**config.mk**
```make
export PLATFORM = asap7
export DESIGN_NAME = mem_port_arbiter
export DESIGN_NICKNAME = d
export VERILOG_FILES = /design/src/rtl/mem_port_arbiter.sv
export SDC_FILE = /design/constraint.sdc
export NUM_CORES = 1
export LEC_CHECK = 0
export BUFFER_PORTS_ARGS = -buffer_cell BUFx2_ASAP7_75t_R
export CORE_ASPECT_RATIO = 0.9
export CORE_MARGIN = 1.2
export CORE_UTILIZATION = 46
export CORNER = BC
export CTS_CLUSTER_DIAMETER = 40
export DETAILED_ROUTE_END_ITERATION = 16
export PLACE_DENSITY = 0.8
export SLEW_MARGIN = 20
export SYNTH_ARGS = -nofsm -noshare
export SYNTH_HDL_FRONTEND = slang
export SYNTH_SLANG_ARGS = --single-unit
```
**constraint.sdc**
```tcl
# times in ps, capacitances in fF
create_clock -name Clk -period 368 [get_ports Clk]
set_input_delay 0 -clock Clk [delete_from_list [all_inputs] [get_ports Clk]]
set_output_delay 0 -clock Clk [all_outputs]
set_load 0.5 [all_outputs]
```
**src/rtl/mem_port_arbiter.sv**
```systemverilog
// mem_port_arbiter: two-requester arbiter/sequencer for a single-ported
// unified instruction/data memory with fixed latency MEM_LAT.
// Fetch (IF) and load/store (MEM) requests are granted round-robin on ties,
// the granted request is held on the m_* bus for MEM_LAT cycles, and the
// result is returned with a one-cycle ack pulse.
// Optional build macro: MEMARB_PERF_EN adds saturating per-port stall-cycle
// counters (if_wait_cnt, mem_wait_cnt).
module mem_port_arbiter #(
  parameter int unsigned MEM_LAT = 2,
  parameter int unsigned CNT_W   = 3
) (
  input  logic        Clk,
  input  logic        R,
`ifdef MEMARB_PERF_EN
  output logic [15:0] if_wait_cnt,
  output logic [15:0] mem_wait_cnt,
`endif
  input  logic        if_req,
  input  logic [31:0] if_addr,
  output logic        if_ack,
  output logic [31:0] if_rdata,
  output logic        if_stall,
  input  logic        mem_req,
  input  logic        mem_rw,
  input  logic [31:0] mem_addr,
  input  logic [31:0] mem_wdata,
  input  logic [1:0]  mem_size,
  input  logic        mem_se,
  output logic        mem_ack,
  output logic [31:0] mem_rdata,
  output logic        mem_stall,
  output logic        m_en,
  output logic        m_rw,
  output logic [31:0] m_addr,
  output logic [31:0] m_wdata,
  output logic [1:0]  m_size,
  output logic        m_se,
  input  logic [31:0] m_rdata
);

  typedef enum logic [1:0] {IDLE, BUSY_IF, BUSY_MEM} state_t;

  localparam logic [CNT_W-1:0] CNT_INIT = CNT_W'(MEM_LAT - 1);
  localparam logic [1:0]       SIZE_WORD = 2'b10;
  localparam logic             GRANT_IF  = 1'b0;
  localparam logic             GRANT_MEM = 1'b1;

  state_t           state;
  logic [CNT_W-1:0] cnt;
  logic             last_grant;

  // A requester is not eligible in its own ack cycle, so a held request
  // cannot be re-granted before the requester has seen the ack.
  logic if_elig, mem_elig, grant_if, grant_mem;

  assign if_elig   = if_req  & ~if_ack;
  assign mem_elig  = mem_req & ~mem_ack;
  assign grant_mem = mem_elig & (~if_elig  | (last_grant == GRANT_IF));
  assign grant_if  = if_elig  & (~mem_elig | (last_grant == GRANT_MEM));

  assign if_stall  = if_req  & ~if_ack;
  assign mem_stall = mem_req & ~mem_ack;

  // Arbitration FSM with registered memory bus, acks and read-data returns.
  // NOTE: all state here is updated with non-blocking assignments so every
  // register samples the pre-edge values regardless of statement order.
  always_ff @(posedge Clk or negedge R) begin
    if (!R) begin
      // NOTE: reset also clears the datapath registers (m_*, rdata) so a
      // mid-access reset leaves nothing stale on the memory bus.
      state      <= IDLE;
      cnt        <= '0;
      last_grant <= GRANT_IF;
      m_en       <= 1'b0;
      m_rw       <= 1'b0;
      m_addr     <= '0;
      m_wdata    <= '0;
      m_size     <= '0;
      m_se       <= 1'b0;
      if_ack     <= 1'b0;
      mem_ack    <= 1'b0;
      if_rdata   <= '0;
      mem_rdata  <= '0;
    end else begin
      if_ack  <= 1'b0;
      mem_ack <= 1'b0;
      case (state)
        IDLE: begin
          if (grant_mem) begin
            m_en       <= 1'b1;
            m_rw       <= mem_rw;
            m_addr     <= mem_addr;
            m_wdata    <= mem_wdata;
            m_size     <= mem_size;
            m_se       <= mem_se;
            cnt        <= CNT_INIT;
            last_grant <= GRANT_MEM;
            state      <= BUSY_MEM;
          end else if (grant_if) begin
            m_en       <= 1'b1;
            m_rw       <= 1'b0;
            m_addr     <= if_addr;
            m_size     <= SIZE_WORD;
            m_se       <= 1'b0;
            cnt        <= CNT_INIT;
            last_grant <= GRANT_IF;
            state      <= BUSY_IF;
          end
        end
        BUSY_IF: begin
          if (cnt == '0) begin
            if_rdata <= m_rdata;
            if_ack   <= 1'b1;
            m_en     <= 1'b0;
            state    <= IDLE;
          end else begin
            cnt <= cnt - 1'b1;
          end
        end
        BUSY_MEM: begin
          if (cnt == '0) begin
            if (!m_rw) mem_rdata <= m_rdata;
            mem_ack <= 1'b1;
            m_en    <= 1'b0;
            state   <= IDLE;
          end else begin
            cnt <= cnt - 1'b1;
          end
        end
        default: begin
          m_en  <= 1'b0;
          state <= IDLE;
        end
      endcase
    end
  end

`ifdef MEMARB_PERF_EN
  // Saturating counts of cycles each requester spends stalled.
  always_ff @(posedge Clk or negedge R) begin
    if (!R) begin
      if_wait_cnt  <= '0;
      mem_wait_cnt <= '0;
    end else begin
      if (if_stall  && (if_wait_cnt  != 16'hFFFF)) if_wait_cnt  <= if_wait_cnt  + 16'd1;
      if (mem_stall && (mem_wait_cnt != 16'hFFFF)) mem_wait_cnt <= mem_wait_cnt + 16'd1;
    end
  end
`endif

endmodule

```
==> flow_metrics.py, run 1 <==
metrics = {
    "cells_and_area": {
        "fin_cells": 1579,
        "fillers": 736,
        "drive_gt1_frac": 0.5888,
        "syn_to_final_growth_pct": 69.29,
        "final_nets": 1605,
        "antenna_cells": 0,
        "final_area_sq_um": 159.1,
    },
    "placed_design": {
        "post-dp-hpwl_um": 1811,
        "dpl_cell_area_sq_um": 119.2,
        "numPortBuffers": 272,
        "gp_congestion": 0.5511,
        "placed_cells": 1072,
        "pre_cts_ws_ps": 111.9,
    },
    "drt": {
        "vias": 10684,
        "routed_wl_um": 3639,
        "drt_iter0_markers": 316,
        "ant_nets": 0,
        "drt_first_pass_iters": 4,
        "viasPerCell": 6.766,
        "wl_per_cell_um": 2.305,
        "drc": 0,
    },
    "timing": {
        "finalCriticalPeriod_ps": 289.1,
        "maxSlewViolCount": 0,
        "final-hold-violation-count": 0,
        "skew_ps": 3.073,
        "setup-tns-final_ps": 0,
        "setup_slack_ps": 78.95,
        "post-route-period-util": 0.7855,
        "grt_setup_unrepaired": "false",
        "tightest_slew_ps": 193.4,
        "setup_violations": 0,
        "relSlewSlack": 0.3956,
        "clock.fmax_mhz": 3460,
    },
    "floorplanning": {
        "dieArea_sq_um": 278.7,
        "die-height_um": 15.96,
        "num_rows": 49,
        "die_w_um": 17.47,
        "core_sq_um": 198.6,
        "initial_core_util": 0.4731,
        "boundaryPins": 273,
    },
    "logic_synthesis": {
        "synth.yosys.warnings": 1,
        "syn_avg_cell_area_sq_um": 0.1548,
        "netlist_area_sq_um": 93.97,
        "syn_inst": 607,
        "yosysSeqAreaShare": 0.5688,
        "synth_cell_types": 31,
        "ys_ff_latch": 141,
    },
    "power_and_ir_drop": {
        "p_total_mw": 3.486,
        "p_leak_nw": 75.81,
        "power_per_cell_area_mw_per_mm2": 21910,
        "ir_drop_v": 0.007939,
        "clkPwrFrac": 0.167,
        "seq_power_share": 0.308,
        "p_int_mw": 2.273,
        "switching_share": 0.3480,
        "p_sw_mw": 1.213,
        "power_frac_comb": 0.525,
    },
    "min_path": {
        "worstHoldPathType": "in -> async",
    },
    "clock_network": {
        "htreeDepth": 4,
        "clockRootBuffer": "BUFx4",
        "numCtsBuffers": 17,
        "clk_latency_ps": 61,
        "postCtsSetupRepairBufs": 0,
        "cts_sinks": 141,
        "clkTransAtPathRegs_ps": 13,
        "cts_tree": "done",
        "clockBufferDepth": 2,
    },
    "run": {
        "max-cap-violations": 0,
    },
    "critical_path": {
        "path_max_fanout": 65,
        "startpoint_type": "register",
        "worstSetupPathType": "reg -> reg",
        "end_kind": "register",
        "arrival_ps": 346,
        "required_ps": 425,
    },
    "global_route": {
        "grt_max_degree": 86,
        "overflow": 0,
        "grt_pass1_vias": 8476,
        "grt_usage": 0.1236,
        "grt_pass1_wl_um": 4371,
    },
    "run_status": {
        "outcome": "finished clean",
    },
}
cells by family (layout without fill, tap and decap cells):
| group | Yosys count | in the layout | share of synthesized area |
|---|---|---|---|
| adders and majority gates | 1 | 1 | 0.001396 |
| AOI/OAI and AO/OA | 178 | 178 | 0.2138 |
| buffers and inverters | 201 | 935 | 0.1179 |
| other | 1 | 141 | 0.0004655 |
| xor gates and xnor gates | 1 | 1 | 0.001707 |
| and+or+nand+nor | 84 | 84 | 0.09589 |
| DFF | 141 | 141 | 0.5688 |
power groups by stage:
| stage | registers [mW] | logic [mW] | clock network (mW) |
|---|---|---|---|
| global placement | 1.07 | 1.33 | 0 |
| detailed placement | 1.07 | 1.35 | 0 |
| floorplan | 1.06 | 0.966 | 0 |
| global route | 1.08 | 1.90 | 0.597 |
| finish | 1.07 | 1.83 | 0.581 |
| CTS | 1.06 | 1.57 | 0.574 |
cell usage in the layout (no fill, tap or decap), drive strengths merged, types with 6 or more instances in the layout:
| cell | Yosys | routed |
|---|---|---|
| BUF | 57 | 780 |
| TIEHI | 1 | 141 |
| OA211 | 33 | 33 |
| INV | 144 | 154 |
| AND5 | 32 | 32 |
| AND3 | 6 | 6 |
| AO21 | 95 | 95 |
| DFFASRHQN | 141 | 141 |
| OA222 | 31 | 31 |
| AND4 | 33 | 33 |
state kept, by name, indices dropped and copies added (netlist names):
| register | flops |
|---|---|
| m_se | 1 |
| m_rw | 1 |
| last_grant | 1 |
| m_wdata | 32 |
| if_ack | 1 |
| m_en | 1 |
| mem_ack | 1 |
| if_rdata | 32 |
| m_size | 2 |
| state | 2 |
| m_addr | 32 |
| mem_rdata | 32 |
| cnt | 3 |
what timing repair did:
| action | 4_1_cts | 5_1_grt |
|---|---|---|
| resized for setup | 0 | 0 |
| hold buffers | 224 | 252 |
| endpoints found under the hold margin | 219 | 189 |
per-stage QoR:
step	hold slack [ps]	utilization
6_report	1.913	0.8010
5_1_grt	0.3391	0.8010
4_1_cts	-36.59	0.7085
3_5_place_dp	15.88	0.6001
3_3_place_gp	15.60	0.6001
2_1_floorplan	-16.90	-
Yosys cell counts:
master,count,area (sq um)
INVx1,144,6.299
DFFASRHQNx1,141,53.45
AO21x1,92,8.048
BUFx2,42,3.062
OA211x2,33,3.849
AND4x1,32,3.266
AND5x1,32,3.732
OA222x2,31,5.424
BUFx3,7,0.6124
AND3x1,6,0.5249
BUFx6f,6,0.8748
OA21x2,5,0.5103
AO22x1,4,0.5249
OR3x1,4,0.3499
AO21x2,3,0.3062
NAND2x1,3,0.2624
OAI21x1,3,0.3499
AND2x2,2,0.1750
AOI21x1,2,0.2333
BUFx4f,2,0.2333
NAND3x1,2,0.3208
OA22x2,2,0.2916
AND4x2,1,0.1166
AO222x2,1,0.1750
AO31x2,1,0.2333
MAJx2,1,0.1312
NOR3x1,1,0.1604
OAI22x1,1,0.1458
OR4x1,1,0.1021
TIEHIx1,1,0.04374
XNOR2x2,1,0.1604
layout make-up:
| cell class | count | area [sq um] | share of cell area |
|---|---|---|---|
| Tie cell | 141 | 6.167 | 0.03877 |
| Sequential cell | 141 | 53.45 | 0.3360 |
| Multi-Input combinational cell | 264 | 29.39 | 0.1848 |
| Clock inverter | 11 | 1.196 | 0.007515 |
| Clock buffer | 20 | 4.010 | 0.02520 |
| Timing Repair Buffer | 760 | 55.71 | 0.3502 |
| Tap cell | 98 | 2.858 | 0.01796 |
| Inverter | 144 | 6.299 | 0.03959 |
final timing paths:
check,from,end,slack [ps],cells past startpoint
hold reg to reg,mem_rdata[7]$_DFFE_PN0P_,mem_rdata[7]$_DFFE_PN0P_,43,1
setup reg to reg,state[0]$_DFFE_PN0P_,m_addr[5]$_DFFE_PN0P_,79,7
setup / recovery,state[0]$_DFFE_PN0P_,m_addr[5]$_DFFE_PN0P_,79,7
max in group asynchronous,R,mem_rdata[14]$_DFFE_PN0P_,295,6
hold / removal,R,mem_rdata[3]$_DFFE_PN0P_,2,6
min in group Clk,mem_rw,m_rw$_DFFE_PN0P_,2,6
worst max-delay path, stage by stage (launching register included):
cell and delay (ps):
DFFASRHQNx1 42, BUFx3 28, AND4x2 60, OAI21x1 15
BUFx3 51, OA222x2 40, BUFx2 15, BUFx2 14
per-layer routing:
layer / up-vias / GRT usage / share of wire / wire length [um]
M1: 3705 / - / - / -
M2: 5423 / 0.2489 / 0.25 / 901
M3: 1267 / 0.2562 / 0.51 / 1850
M4: 281 / 0.05276 / 0.15 / 542
M5: 4 / 0.04855 / 0.090 / 329
M6: 4 / 0 / 0 / 0
M7: - / 0 / 0.0038 / 14
Note: power is estimated with default switching activity, not from simulation.
==> run 2: changes to the inputs <==
- PLACE_DENSITY: 0.8 -> 0.83
- clock period: 368 -> 242 ps (I/O delays scaled with it)
==> run 2 against run 1 <==
  * Via count up 2.0%
  * Worst hold slack better by 0.44 ps
  * Die area did not move
  * First-iteration DRC count is 16% lower
  * Final cell count grew 0.32%
  * Sequential power up 54%
  * Utilization increased by 0.49 points
  * Combinational power rose by 53%
  * Total power rose by 55%
  * Non-clock buffer count is 7 higher
  * Routed wire length up 2.3%
  * Worst setup slack got worse by 68 ps
  * Critical path type unchanged
  * Largest power group unchanged
==> flow_metrics.py, run 2 (synthesis gave the netlist of run 1 again) <==
metrics = {
    "global_route": {
        "grt_usage": 0.1271,
        "grt_max_degree": 66,
        "grt_pass1_vias": 8562,
        "overflow": 0,
        "grt_pass1_wl_um": 4465,
    },
    "clock_network": {
        "clockRootBuffer": "BUFx4",
        "hold_buffers": 225,
        "clockBufferDepth": 2,
        "cts_resized": 0,
        "cts_tree": "done",
        "cts_sinks": 141,
        "htreeDepth": 4,
        "clkTransAtPathRegs_ps": 11,
        "numCtsBuffers": 17,
        "clk_latency_ps": 61,
        "postCtsSetupRepairBufs": 0,
    },
    "cells_and_area": {
        "layout_commonest_cell": "BUFx2",
        "fin_cells": 1584,
        "final_core_util": 0.8059,
        "antenna_cells": 0,
        "syn_to_final_growth_pct": 70.33,
        "final_cell_mix": "BUFx2 (747), INVx1 (144), DFFASRHQNx1 (141), TIEHIx1 (141), AO21x1 (92)",
        "final_nets": 1612,
        "drive_gt1_frac": 0.5902,
        "final_area_sq_um": 160.1,
        "fillers": 717,
    },
    "critical_path": {
        "startpoint_type": "register",
        "critPathCapture": "m_addr[9]$_DFFE_PN0P_",
        "worstReg2RegStart": "state[1]$_DFFE_PN0P_",
        "arrival_ps": 278,
        "r2r_cells": 6,
        "r2r-end": "m_addr[9]$_DFFE_PN0P_",
        "worstSetupPathType": "reg -> reg",
        "end_kind": "register",
        "rrSetupSlack_ps": 11,
        "required_ps": 289,
        "crit_start": "state[1]$_DFFE_PN0P_",
        "path_max_fanout": 32,
    },
    "drt": {
        "drc": 0,
        "wl_per_cell_um": 2.351,
        "viasPerCell": 6.881,
        "routed_wl_um": 3724,
        "wl_m3_um": 1928,
        "drt_iter0_markers": 266,
        "wl_m2_um": 922,
        "ant_nets": 0,
        "wl_m4_um": 530,
        "drt_first_pass_iters": 5,
        "vias": 10900,
    },
    "floorplanning": {
        "boundaryPins": 273,
        "die_w_um": 17.47,
        "dieArea_sq_um": 278.7,
        "initial_core_util": 0.4731,
        "core_sq_um": 198.6,
        "die-height_um": 15.96,
        "num_rows": 49,
    },
    "timing": {
        "clock.fmax_mhz": 4334,
        "final-hold-violation-count": 0,
        "setup-tns-final_ps": 0,
        "skew_ps": 3.356,
        "tightest_slew_ps": 201.2,
        "relSlewSlack": 0.3712,
        "fin_hold_ws_ps": 2.351,
        "finalCriticalPeriod_ps": 230.7,
        "post-route-period-util": 0.9534,
        "setup_slack_ps": 11.29,
        "setup_violations": 0,
        "grt_setup_unrepaired": "false",
        "maxSlewViolCount": 0,
    },
    "run": {
        "max-cap-violations": 0,
    },
    "power_and_ir_drop": {
        "power_per_cell_area_mw_per_mm2": 33770,
        "p_sw_mw": 1.829,
        "p_int_mw": 3.576,
        "p_total_mw": 5.405,
        "switching_share": 0.3383,
        "ir_drop_v": 0.01010,
        "seq_power_share": 0.304,
        "power_frac_comb": 0.519,
        "p_leak_nw": 77.35,
        "clkPwrFrac": 0.177,
    },
    "placed_design": {
        "pre_cts_ws_ps": 48.21,
        "numPortBuffers": 272,
        "post-dp-hpwl_um": 1847,
        "gp_congestion": 0.5967,
        "placed_cells": 1082,
        "dpl_cell_area_sq_um": 120.2,
    },
    "run_status": {
        "outcome": "finished clean",
    },
    "min_path": {
        "worstHoldPathType": "in -> reg",
    },
}
[run 2: changes by cell type in the layout (fill, tap and decap cells not counted), sizes merged]
cell	change
INV	-8
BUF	+14
CKINVDC	-1
[run 2: power groups by stage]
stage / Combinational [mW] / Sequential, mW / Clock, mW
2_1_floorplan: 1.47 / 1.61 / 0
3_3_place_gp: 2.04 / 1.63 / 0
3_5_place_dp: 2.06 / 1.64 / 0
4_1_cts: 2.40 / 1.63 / 0.946
5_1_grt: 2.89 / 1.66 / 0.983
6_report: 2.80 / 1.65 / 0.956
[run 2: cell type report]
class / instances / area (sq um) / area share
inverters: 144 / 6.299 / 0.03935
multi-input cells: 264 / 29.39 / 0.1836
flip-flops and latches: 141 / 53.45 / 0.3339
repair buffers: 767 / 56.48 / 0.3529
well taps: 98 / 2.858 / 0.01785
tie cells: 141 / 6.167 / 0.03853
clock inverters: 2 / 0.1895 / 0.001184
clock buffers: 27 / 5.220 / 0.03261
[run 2: how the worst min path moves through the flow]
stage | startpoint | end | depth (start not counted)
after CTS | m_rdata[9] | if_rdata[9]$_DFFE_PN0P_ | 3
after global placement | mem_size[0] | m_size[0]$_DFFE_PN0P_ | 2
final | mem_rw | m_rw$_DFFE_PN0P_ | 6
after detailed placement | mem_size[0] | m_size[0]$_DFFE_PN0P_ | 2
after floorplan | R | cnt[0]$_DFFE_PN0P_ | 0
after global routing | if_addr[13] | m_addr[13]$_DFFE_PN0P_ | 6
[run 2: critical path, stage by stage (launching register included)]
cell         delay [ps]
DFFASRHQNx1          64
NAND2x1              34
OR3x1                18
BUFx3                35
OA222x2              34
BUFx2                13
BUFx2                12
[run 2: layer usage]
layer	vias to the layer above	GRT usage	share of wire
M5	2	0.06057	0.090
M3	1351	0.2645	0.52
M4	310	0.04446	0.14
M6	2	0	0
M1	3717	-	-
M2	5518	0.2545	0.25
M7	-	0	0.0016
